**src/rtl/audio_buf_pkg.sv**
```systemverilog
// Shared state encoding and width constants for the audio delay scheduler.
// Latency: none (types and constants only).
// Backpressure: none (types and constants only).
package audio_buf_pkg;

  localparam int DATA_W       = 16;
  localparam int ADDR_W_DEF   = 26;
  localparam int BUF_LOG2_DEF = 20;

  typedef enum logic [2:0] {
    ST_CLEAR,
    ST_IDLE,
    ST_WRITE,
    ST_READ,
    ST_DONE
  } state_e;

endpackage

```
**src/rtl/audio_delay_sched.sv**
```systemverilog
// SDRAM-backed circular audio delay line: write each sample, read it back delayed, over one Avalon master.
// Latency: 4 cycles from sample_valid to sample_out_valid, plus one per waitrequest=1 cycle.
// Backpressure: Avalon waitrequest stalls the FSM; samples arriving while busy are dropped and set sticky overrun.
// Build option SDRAM_CLEAR_EN: zero the whole buffer after reset before accepting samples.
module audio_delay_sched
  import audio_buf_pkg::*;
#(
  parameter int                ADDR_W    = ADDR_W_DEF,
  parameter int                BUF_LOG2  = BUF_LOG2_DEF,
  parameter logic [ADDR_W-1:0] BASE_ADDR = '0
) (
  input  logic                de10_clk_clk,
  input  logic                avalon_reset_reset,
  input  logic                sample_valid,
  input  logic [DATA_W-1:0]   sample_in,
  input  logic [BUF_LOG2-1:0] delay_words,
  output logic [DATA_W-1:0]   sample_out,
  output logic                sample_out_valid,
  output logic                busy,
  output logic                overrun,
  output logic [ADDR_W-1:0]   master_controller_address,
  output logic                master_controller_read,
  output logic                master_controller_write,
  output logic [DATA_W-1:0]   master_controller_writedata,
  input  logic                master_controller_waitrequest,
  input  logic [DATA_W-1:0]   master_controller_readdata
);

  state_e              state_q;
  logic                pend_q;
  logic                busy_q;
  logic                overrun_q;
  logic [BUF_LOG2-1:0] wr_ptr_q;
  logic [BUF_LOG2-1:0] delay_q;
  logic [DATA_W-1:0]   sample_q;
  logic [ADDR_W-1:0]   address_q;
  logic                read_q;
  logic                write_q;
  logic [DATA_W-1:0]   writedata_q;
  logic [DATA_W-1:0]   sample_out_q;
  logic                sample_out_valid_q;

  logic [BUF_LOG2-1:0] wr_ptr_d;
  logic [BUF_LOG2-1:0] rd_ptr_d;
  logic [ADDR_W-1:0]   wr_addr_d;
  logic [ADDR_W-1:0]   rd_addr_d;
  logic [ADDR_W-1:0]   nxt_addr_d;
  logic                drop_d;

  // Pointer arithmetic wraps naturally in BUF_LOG2 bits, so every address stays inside the buffer.
  // delay_words is already BUF_LOG2 bits wide, so it can never exceed BUF_WORDS-1 and needs no clamp.
  always_comb begin
    wr_ptr_d   = wr_ptr_q + 1'b1;
    rd_ptr_d   = wr_ptr_q - delay_q;
    wr_addr_d  = BASE_ADDR + ADDR_W'(wr_ptr_q);
    rd_addr_d  = BASE_ADDR + ADDR_W'(rd_ptr_d);
    nxt_addr_d = BASE_ADDR + ADDR_W'(wr_ptr_d);
    drop_d     = sample_valid && ((state_q != ST_IDLE) || pend_q);
  end

  // Main FSM with registered Avalon and sample outputs; reset aborts any in-flight transfer.
  always_ff @(posedge de10_clk_clk or posedge avalon_reset_reset) begin
    if (avalon_reset_reset) begin
`ifdef SDRAM_CLEAR_EN
      state_q <= ST_CLEAR;
      busy_q  <= 1'b1;
`else
      state_q <= ST_IDLE;
      busy_q  <= 1'b0;
`endif
      pend_q             <= 1'b0;
      overrun_q          <= 1'b0;
      wr_ptr_q           <= '0;
      delay_q            <= '0;
      sample_q           <= '0;
      address_q          <= '0;
      read_q             <= 1'b0;
      write_q            <= 1'b0;
      writedata_q        <= '0;
      sample_out_q       <= '0;
      sample_out_valid_q <= 1'b0;
    end else begin
      sample_out_valid_q <= 1'b0;
      if (drop_d) begin
        overrun_q <= 1'b1;
      end
      case (state_q)
`ifdef SDRAM_CLEAR_EN
        ST_CLEAR: begin
          // First cycle raises the write; afterwards each accepted write advances to the next word.
          if (!write_q) begin
            write_q     <= 1'b1;
            address_q   <= wr_addr_d;
            writedata_q <= '0;
          end else if (!master_controller_waitrequest) begin
            wr_ptr_q <= wr_ptr_d;
            if (&wr_ptr_q) begin
              write_q <= 1'b0;
              busy_q  <= 1'b0;
              state_q <= ST_IDLE;
            end else begin
              address_q <= nxt_addr_d;
            end
          end
        end
`endif
        ST_IDLE: begin
          // Accept edge latches sample and delay; the following edge launches the write.
          if (pend_q) begin
            pend_q      <= 1'b0;
            write_q     <= 1'b1;
            address_q   <= wr_addr_d;
            writedata_q <= sample_q;
            busy_q      <= 1'b1;
            state_q     <= ST_WRITE;
          end else if (sample_valid) begin
            sample_q <= sample_in;
            delay_q  <= delay_words;
            pend_q   <= 1'b1;
          end
        end
        ST_WRITE: begin
          if (!master_controller_waitrequest) begin
            write_q   <= 1'b0;
            read_q    <= 1'b1;
            address_q <= rd_addr_d;
            state_q   <= ST_READ;
          end
        end
        ST_READ: begin
          if (!master_controller_waitrequest) begin
            read_q             <= 1'b0;
            sample_out_q       <= master_controller_readdata;
            sample_out_valid_q <= 1'b1;
            state_q            <= ST_DONE;
          end
        end
        ST_DONE: begin
          wr_ptr_q <= wr_ptr_d;
          busy_q   <= 1'b0;
          state_q  <= ST_IDLE;
        end
        default: begin
          state_q <= ST_IDLE;
        end
      endcase
    end
  end

  assign sample_out                  = sample_out_q;
  assign sample_out_valid            = sample_out_valid_q;
  assign busy                        = busy_q;
  assign overrun                     = overrun_q;
  assign master_controller_address   = address_q;
  assign master_controller_read      = read_q;
  assign master_controller_write     = write_q;
  assign master_controller_writedata = writedata_q;

endmodule
```
**config.mk**
```make
export PLATFORM = ihp-sg13g2
export DESIGN_NAME = audio_delay_sched
export DESIGN_NICKNAME = d
export VERILOG_FILES = /design/src/rtl/audio_buf_pkg.sv /design/src/rtl/audio_delay_sched.sv
export SDC_FILE = /design/constraint.sdc
export NUM_CORES = 1
export LEC_CHECK = 0
export BUFFER_PORTS_ARGS = -buffer_cell sg13g2_buf_1
export CAP_MARGIN = 20
export CELL_PAD_IN_SITES_DETAIL_PLACEMENT = 0
export CELL_PAD_IN_SITES_GLOBAL_PLACEMENT = 2
export CORE_MARGIN = 35
export CORE_UTILIZATION = 25
export CTS_BUF_LIST = sg13g2_buf_8 sg13g2_buf_16
export DETAILED_ROUTE_END_ITERATION = 8
export PLACE_DENSITY = 0.68
export SETUP_SLACK_MARGIN = 0.5
export SYNTH_ARGS = -nofsm -noshare
export SYNTH_HDL_FRONTEND = slang
export SYNTH_SLANG_ARGS = --single-unit
```
**constraint.sdc**
```tcl
create_clock -name de10_clk_clk -period 3.6 [get_ports de10_clk_clk]
set_input_delay 0.9 -clock de10_clk_clk [delete_from_list [all_inputs] [get_ports de10_clk_clk]]
set_output_delay 0.9 -clock de10_clk_clk [all_outputs]
set_load 0.005 [all_outputs]
```
==> results.cfg, run 1 <==
[cts]
ctsResizeCount = 0
cts_buffers = 49
root_buffer = buf_8
cts.clk_slew.worst_paths_ns = 0.03
cts.htree.levels = 5
postCtsSetupBuffers = 0
clock_tree.buffer_depth = 3
clkLatencyLatePin_ns = 0.37
postCtsHoldBufs = 0
cts_tree = built
cts.sinks = 117

[detailed_routing]
dr.pass1.iters = 4
drc = 0
num_vias = 4113
wl_per_cell_um = 32.1
wl_um = 23000
wl_metal2_um = 11100
dr_wl_metal4_um = 62
detail-route-antenna-nets = 0
via_per_inst = 5.75
drtIter0Drc = 165
dr_wl_metal3_um = 11800

[layout]
nFillCells = 2710
drive_gt1_share_pct = 8.25
areaGrowthSynthToFinish_pct = 20.6
antenna_cells = 0
final_nets = 762

[synth]
synth_flop_cell = dfrbpq_1
synth_top_cell_by_area = dfrbpq_1
syn_avg_cell_area_sq_um = 19.5
syn-cell-area_sq_mm = 0.0106
yosys_warnings = 1
synthTopCellsByCount = dfrbpq_1, mux2_1, nor2_1
synth-compound-area-share_pct = 7.00
yosys.cell_count.top_type = dfrbpq_1
synth_mux_area_share_pct = 12.0
ys_seq_elements = 117
yosysSeqAreaShare_pct = 54.2
synth_cells = 541
synth_cell_type_count = 34
synth_area_leaders = dfrbpq_1, mux2_1, xnor2_1
synth_xor_area_share_pct = 7.01
synth_comb_area_leader = simple AND/OR/NAND/NOR gates
synth-simple-area-share_pct = 13.6
synth_top_area_share_pct = 54.2

[timing]
max_slew_margin_pct = 78.2
rsz0062_at_grt = false
setup_viol = 0
fin_worst_skew_ns = 0.00569
finalCritPeriodShare_pct = 57.1
finalHoldViolCount = 0
holdWs_ns = 0.288
tightest_slew_ns = 0.546
drv_fanout = 1
fin_tns_setup_ns = 0
fin_crit_ns = 2.06
max_freq_mhz = 486
slew_violations = 0

[floorplan]
num_rows = 53
core-area_sq_mm = 0.0412
io_pins = 119
die_area_sq_mm = 0.0759
die_w_um = 276
die_y_um = 276
nWellTaps = 0
start_util_pct = 25.7

[power_and_ir_drop]
p_per_area_mw_per_mm2 = 452
pwr-share-seq_pct = 47.7
p_clk_share_pct = 32.0
p_comb_share_pct = 20.3
peakVddDrop_mv = 5.52
cellInternalPower_w = 0.00445
power.leakage_nw = 1850
sw_frac_of_total_pct = 22.7
p_sw_w = 0.00131

[grt]
globalRouteOverflowTotal = 0
grt.total_usage_pct = 4.10
grt_pass1_vias = 4704
grt_pass1_wl_um = 34600
antenna_found_initial = 0
grt_max_degree = 17

[critical_path]
criticalPathCategory = reg2reg
worst_setup_path_start_kind = flip-flop
worstPathRequired_ns = 3.84
critical_path.slowest_cell = nor3_1
path_common_cell = a21oi_1
r2r_slack_ns = 1.54
arrival_ns = 2.30
path_buf_inv = 1
cp-end-kind = flip-flop
path_max_fanout = 6
max_stage_delay_ns = 0.22
cpLargestDelayFamily = simple AND/OR/NAND/NOR gates
crit_chain = buf_1, xor2_1, nor4_1, o21ai_1, nand4_1, nor3_1, a21oi_1, a21oi_1, or4_1, nand4_1, xnor2_1, a21oi_1

[placed_design]
numPortBuffers = 112
hpwlAfterDp_um = 18300
place_congestion = 0.549

[flow_run]
cap_violations = 0

[outcome]
status = finished with violations
violations = max-fanout violations

[worst_hold_path]
min_path_type = reg2reg
==> worst reg2reg max path: stages, from the launching register on <==
cell,delay [ns]
dfrbpq_1,0.20
buf_1,0.16
xor2_1,0.18
nor4_1,0.07
o21ai_1,0.05
nand4_1,0.21
nor3_1,0.22
a21oi_1,0.18
a21oi_1,0.20
or4_1,0.15
nand4_1,0.11
xnor2_1,0.13
a21oi_1,0.08
==> logic make-up after synthesis <==
kind of cell,Yosys count
AO/OA/AOI/OAI,76
XOR/XNOR,51
buffers and inverters,63
flip-flops,117
multiplexers,70
other,1
AND/OR/NAND/NOR,163
==> routing by layer <==
layer	part of all wire (%)	vias up	GRT usage, %
Metal4	0.27	0	0
Metal2	48	1855	8.71
Metal3	51	13	7.74
Metal1	-	2245	-
Metal5	0	-	0
==> power by group through the flow <==
stage / Clock (W) / Sequential [W] / Combinational [W]
6_report: 0.00184 / 0.00275 / 0.00117
3_3_place_gp: 0 / 0.00278 / 0.00120
5_1_grt: 0.00194 / 0.00281 / 0.00134
4_1_cts: 0.00187 / 0.00277 / 0.00121
2_1_floorplan: 0 / 0.00268 / 0.000877
3_5_place_dp: 0 / 0.00277 / 0.00121
==> cells in the final DEF (no fill, tap or decap), types with 5 or more instances in the layout <==
cell type  netlist  layout
nand3_1         12      12
nand4_1          5       5
or2_1            6       6
nand2_1         27      27
xnor2_1         42      42
nor3_1          12      12
a221oi_1         6       6
tielo            1       6
buf_16           0      16
dfrbpq_1       117     117
nand2b_1        18      18
nor2_1          45      45
nor2b_1         12      12
o21ai_1         29      29
inv_1           22      32
buf_1           24     147
buf_8           13      33
xor2_1           9       9
a21oi_1         35      35
mux2_1          70      70
==> worst paths after layout <==
kind	from	to	cells past startpoint
min in group asynchronous	avalon_reset_reset	state_q[1]$_DFFE_PP0P_	2
setup reg to reg	wr_ptr_q[9]$_DFFE_PP0P_	master_controller_address[19]$_DFFE_PP0P_	12
setup / recovery	wr_ptr_q[9]$_DFFE_PP0P_	master_controller_address[19]$_DFFE_PP0P_	12
hold / removal	wr_ptr_q[0]$_DFFE_PP0P_	wr_ptr_q[0]$_DFFE_PP0P_	1
max in group asynchronous	avalon_reset_reset	delay_q[13]$_DFFE_PP0P_	6
hold reg to reg	wr_ptr_q[0]$_DFFE_PP0P_	wr_ptr_q[0]$_DFFE_PP0P_	1
==> flip-flops by register name, summed over array words and instances (netlist names) <==
| name | count |
|---|---|
| pend_q | 1 |
| sample_out_valid | 1 |
| master_controller_read | 1 |
| master_controller_writedata | 16 |
| master_controller_address | 20 |
| master_controller_write | 1 |
| delay_q | 20 |
| busy | 1 |
| wr_ptr_q | 20 |
| overrun | 1 |
| sample_out | 16 |
| sample_q | 16 |
| state_q | 3 |
==> per-stage QoR <==
step / setup slack [ns] / cell area [sq um] / std cells / util [%] / total power [W]
after floorplan: 1.47 / 10600 / 546 / - / 0.00356
after global placement: 1.35 / 11200 / 655 / 27.2 / 0.00398
after detailed placement: 1.34 / 11200 / 655 / 27.2 / 0.00398
after CTS: 1.53 / 12700 / 715 / 31.0 / 0.00585
after global routing: 1.31 / 12700 / 715 / 31.0 / 0.00610
final: 1.54 / 12700 / 715 / 31.0 / 0.00576
==> layout make-up <==
type                            instances  area, sq um  share of cell area [%]
Sequential cell                       117         5730                    45.0
Multi-Input combinational cell        360         4190                    32.9
Clock buffer                           49         1500                    11.8
Timing Repair Buffer                  149         1090                    8.52
Inverter                               23          129                    1.01
Clock inverter                         11         59.9                   0.470
Tie cell                                6         43.5                   0.342
Note: power is estimated with default switching activity, not from simulation.
==> run 2, diff against run 1 <==
- PLACE_DENSITY: 0.68 -> 0.7
- clock period: 3.6 -> 1.85 ns (I/O delays scaled with it)
==> run 2 against run 1 <==
  * The run still ends with max-fanout violations unresolved
  * Sequential power grew 92%
  * Routed wire length grew 5.4%
  * Register-to-register slack lost 1.5 ns
  * Clock power grew 96%
  * Highest routed layer unchanged
  * Global-route usage grew 0.17 points
  * Utilization grew 2.8 points
  * Critical path type unchanged
  * First-iteration DRC count shrank 16%
  * Maximum frequency grew 15%
==> results.cfg, run 2 (same netlist as run 1, synthesis figures left out) <==
[grt]
grt_max_degree = 17
grt_pass1_vias = 5080
antenna_found_initial = 0
globalRouteOverflowTotal = 0
grt.total_usage_pct = 4.27
grt_pass1_wl_um = 36400

[floorplan]
core-area_sq_mm = 0.0412
nWellTaps = 0
die_y_um = 276
io_pins = 119
num_rows = 53
start_util_pct = 25.7
die_w_um = 276
die_area_sq_mm = 0.0759

[power_and_ir_drop]
pwr-share-seq_pct = 45.3
peakVddDrop_mv = 8.66
p_sw_w = 0.00272
sw_frac_of_total_pct = 23.2
p_comb_share_pct = 24.0
power_w = 0.0117
p_clk_share_pct = 30.8
p_per_area_mw_per_mm2 = 841
power.leakage_nw = 1790
cellInternalPower_w = 0.00897

[worst_hold_path]
whs_path_depth = 1
min_path_type = reg2reg

[layout]
nFillCells = 2678
design_area_sq_mm = 0.0139
final_common_cell = buf_1
areaGrowthSynthToFinish_pct = 31.6
final_nets = 879
layout_common_cells = buf_1, dfrbpq_1, mux2_1
drive_gt1_share_pct = 16.2
antenna_cells = 0

[critical_path]
arrival_ns = 2.02
path_max_fanout = 2
startpoint = wr_ptr_q[0]$_DFFE_PP0P_
crit_end = master_controller_address[5]$_DFFE_PP0P_
worstPathRequired_ns = 2.09
r2r_cells = 17
rr_endpoint = master_controller_address[5]$_DFFE_PP0P_
critical_path.slowest_cell = a221oi_1
max_stage_delay_ns = 0.21
rr_startpoint = wr_ptr_q[0]$_DFFE_PP0P_
r2r_slack_ns = 0.07
cp-end-kind = flip-flop
criticalPathCategory = reg2reg
worst_setup_path_start_kind = flip-flop
path_common_cell = buf_1
crit_chain = nand2b_1, a221oi_1, buf_1, buf_1, buf_1, buf_1, buf_1, buf_1, buf_1, buf_1, o21ai_1, o21ai_1, a21oi_1, xnor2_1, nor2_2, xnor2_1, a21oi_1

[cts]
cts.htree.levels = 5
clkLatencyLatePin_ns = 0.36
cts.sinks = 117
cts_buffers = 49
cts_tree = built
clock_tree.buffer_depth = 3
cts.clk_slew.worst_paths_ns = 0.02
postCtsHoldBufs = 0
root_buffer = buf_8

[timing]
drv_fanout = 1
setup_viol = 0
rsz0062_at_grt = true
finalHoldViolCount = 0
max_slew_margin_pct = 89.0
finalCritPeriodShare_pct = 96.3
slew_violations = 0
max_freq_mhz = 561
fin_crit_ns = 1.78
fin_worst_skew_ns = 0.00624
fin_ws_ns = 0.0690
fin_tns_setup_ns = 0
tightest_slew_ns = 0.275
holdWs_ns = 0.282

[detailed_routing]
wl_per_cell_um = 29.1
detail-route-antenna-nets = 0
wl_um = 24200
dr.pass1.iters = 4
drtIter0Drc = 138
drc = 0
via_per_inst = 5.46
num_vias = 4545

[placed_design]
place_ws_ns = 0.0288
numPortBuffers = 112
place_congestion = 0.550
placed_cell_area_sq_mm = 0.0115
hpwlAfterDp_um = 18400

[outcome]
violations = max-fanout violations
status = finished with violations

[flow_run]
cap_violations = 0
run 2: metal layers:
| metal | wire length (um) | GRT usage (%) | vias to the layer above | share of wire, % |
|---|---|---|---|---|
| Metal2 | 12000 | 9.41 | 2002 | 50 |
| Metal3 | 11900 | 7.79 | 45 | 49 |
| Metal1 | - | - | 2498 | - |
| Metal5 | 0 | 0 | - | 0 |
| Metal4 | 245 | 0 | 0 | 1.0 |
run 2: stage by stage:
stage,utilization (%),std cells
3_5_place_dp,28.0,694
6_report,33.8,832
3_3_place_gp,28.0,694
4_1_cts,33.1,807
5_1_grt,33.8,832
2_1_floorplan,-,546
run 2: worst min-delay path by stage:
stage,from,endpoint,slack [ns]
detailed placement,overrun$_DFFE_PP0P_,overrun$_DFFE_PP0P_,0.28
floorplan,wr_ptr_q[0]$_DFFE_PP0P_,wr_ptr_q[0]$_DFFE_PP0P_,0.27
global placement,overrun$_DFFE_PP0P_,overrun$_DFFE_PP0P_,0.28
finish,overrun$_DFFE_PP0P_,overrun$_DFFE_PP0P_,0.28
CTS,master_controller_readdata[14],sample_out[14]$_DFFE_PP0P_,0.26
global route,sample_in[7],sample_q[7]$_DFFE_PP0P_,0.25
run 2: worst max-delay path: cells and delay by family (launching register included):
family	cells	cell delay [ns]
AOI/OAI and AO/OA	5	0.53
and+or+nand+nor	2	0.17
xor gates and xnor gates	2	0.20
DFF	1	0.18
buffers and inverters	8	0.59
run 2: cell type report:
cell class	instances	area [sq um]	share of cell area [%]
clock inverters	11	59.9	0.431
multi-input cells	360	4360	31.4
flip-flops and latches	117	5750	41.3
tie cells	6	43.5	0.313
inverters	23	138	0.992
clock buffers	49	1500	10.8
repair buffers	266	2050	14.7
run 2: what timing repair did:
action | in CTS | in global routing
endpoints found under the setup margin | 49 | 45
cloned | 0 | 0
setup buffers | 53 | 25
gates resized for setup | 41 | 25
pin swaps | 35 | 33
run 2: power groups by stage:
stage               Clock [W]  Sequential, W  Combinational, W
floorplan                   0        0.00522           0.00174
global placement            0        0.00532           0.00251
detailed placement          0        0.00532           0.00251
CTS                   0.00365        0.00531           0.00270
global route          0.00380        0.00539           0.00317
finish                0.00360        0.00529           0.00280
==> run 3, diff against run 2 <==
- CELL_PAD_IN_SITES_DETAIL_PLACEMENT: 0 -> unset
- CELL_PAD_IN_SITES_GLOBAL_PLACEMENT: 2 -> unset
- PLACE_DENSITY: 0.7 -> 0.51
==> run 3 against run 2 <==
  * The flow still finishes with violations (max-fanout violations)
  * First-iteration DRC count increased by 22%
  * Highest routed layer unchanged
  * Cell area fell by 1.0%
  * Largest power group unchanged
  * Flip-flop and latch count stayed put
  * Via count fell by 2.2%
  * Sequential share of layout area is 0.46 points higher
==> results.cfg, run 3 (same netlist as run 1, synthesis figures left out) <==
[placed_design]
place_ws_ns = 0.0277
numPortBuffers = 112
hpwlAfterDp_um = 17900
place_congestion = 0.555
placed_cell_area_sq_mm = 0.0115

[power_and_ir_drop]
p_per_area_mw_per_mm2 = 843
peakVddDrop_mv = 10.5
power.leakage_nw = 1800

[detailed_routing]
drtIter0Drc = 169
drc = 0
via_per_inst = 5.53
detail-route-antenna-nets = 0
num_vias = 4444
wl_per_cell_um = 29.5
dr.pass1.iters = 4
wl_um = 23700

[cts]
cts.sinks = 117
clock_tree.buffer_depth = 3
clkLatencyLatePin_ns = 0.37
cts.clk_slew.worst_paths_ns = 0.02
root_buffer = buf_8
cts.htree.levels = 5
cts_buffers = 49
cts_tree = built

[outcome]
violations = max-fanout violations
status = finished with violations

[floorplan]
core-area_sq_mm = 0.0412
die_y_um = 276
start_util_pct = 25.7
nWellTaps = 0
num_rows = 53
die_w_um = 276
die_area_sq_mm = 0.0759
io_pins = 119

[timing]
tightest_slew_ns = 0.247
rsz0062_at_grt = true
finalHoldViolCount = 0
fin_crit_ns = 1.78
drv_fanout = 1
fin_ws_ns = 0.0721
max_slew_margin_pct = 90.2
max_freq_mhz = 562
setup_viol = 0
slew_violations = 0
fin_worst_skew_ns = 0.00513
finalCritPeriodShare_pct = 96.1

[critical_path]
worstPathRequired_ns = 2.09
arrival_ns = 2.02
worst_setup_path_start_kind = flip-flop
crit_chain = nand2b_1, buf_2, a21oi_2, o21ai_1, o21ai_1, o21ai_1, nand3_1, buf_2, a221oi_1, or3_1, a21o_1, xor2_1, a21oi_1
critical_path.slowest_cell = dfrbpq_2
max_stage_delay_ns = 0.20
criticalPathCategory = reg2reg
path_common_cell = o21ai_1
path_max_fanout = 4
cp-end-kind = flip-flop
r2r_cells = 13

[layout]
finish.utilization_pct = 33.4
design_area_sq_mm = 0.0138
final_common_cell = buf_1
layout_common_cells = buf_1, dfrbpq_1, mux2_1
areaGrowthSynthToFinish_pct = 30.2
final_nets = 851
antenna_cells = 0
drive_gt1_share_pct = 17.7

[worst_hold_path]
min_path_type = reg2reg
whs_path_depth = 1

[grt]
antenna_found_initial = 0
grt.total_usage_pct = 4.13
grt_pass1_vias = 4889
grt_max_degree = 17
grt_pass1_wl_um = 35100
globalRouteOverflowTotal = 0

[flow_run]
cap_violations = 0
[run 3: changes by cell type in the layout (fill, tap and decap cells not counted), moves of 2 or more]
cell      delta
buf_1       -37
nor2_2       -3
inv_1        +2
nand2b_2     +2
buf_2        +6
nand2b_1     -2
dfrbpq_2     +3
buf_8        +4
nor2_1       +3
dfrbpq_1     -3
inv_2        -2
[run 3: area by class of cell]
cell class | instances | area, sq um
tie cells | 6 | 43.5
multi-input cells | 360 | 4350
clock inverters | 11 | 59.9
flip-flops and latches | 117 | 5750
fillers | 2675 | 27400
clock buffers | 49 | 1500
repair buffers | 238 | 1910
inverters | 23 | 134
[run 3: what timing repair did]
action,4_1_cts,5_1_grt
setup endpoints to repair,62,31
setup buffers,40,24
cloned,0,0
hold buffers,0,0
endpoints found under the hold margin,0,0
gates resized for setup,26,48
pin swaps,28,40
[run 3: worst paths after layout]
path	slack (ns)	end	startpoint
hold reg to reg	0.28	overrun$_DFFE_PP0P_	overrun$_DFFE_PP0P_
setup reg to reg	0.07	master_controller_address[10]$_DFFE_PP0P_	wr_ptr_q[1]$_DFFE_PP0P_
min in group asynchronous	0.38	wr_ptr_q[17]$_DFFE_PP0P_	avalon_reset_reset
max in group asynchronous	1.02	master_controller_address[5]$_DFFE_PP0P_	avalon_reset_reset
setup / recovery	0.07	master_controller_address[10]$_DFFE_PP0P_	wr_ptr_q[1]$_DFFE_PP0P_
hold / removal	0.28	overrun$_DFFE_PP0P_	overrun$_DFFE_PP0P_
[run 3: per-layer routing]
metal	track usage, %	up-vias	wire [um]	share of wire, %
Metal5	0	-	0	0
Metal4	0	0	143	0.60
Metal3	7.80	26	12100	51
Metal2	8.78	1985	11500	49
Metal1	-	2433	-	-
[run 3: critical path, delay by kind of cell, from the launching register on]
family / cells / cell delay [ns]
AND/OR/NAND/NOR: 3 / 0.37
flip-flops: 1 / 0.20
XOR/XNOR: 1 / 0.10
AO/OA/AOI/OAI: 7 / 0.76
buffers and inverters: 2 / 0.21
[run 3: power by group]
part | internal, W | switching, W
Sequential | 0.00490 | 0.000414
Clock | 0.00258 | 0.00101
Combinational | 0.00146 | 0.00125
[run 3: per-stage QoR]
| step | hold WS, ns | power, W | instances | TNS (ns) |
|---|---|---|---|---|
| final | 0.285 | 0.0116 | 804 | 0 |
| after global routing | 0.251 | 0.0123 | 804 | -0.511 |
| after CTS | 0.257 | 0.0116 | 780 | 0 |
| after detailed placement | 0.276 | 0.00784 | 680 | 0 |
| after global placement | 0.275 | 0.00782 | 680 | 0 |
| after floorplan | 0.268 | 0.00696 | 546 | 0 |
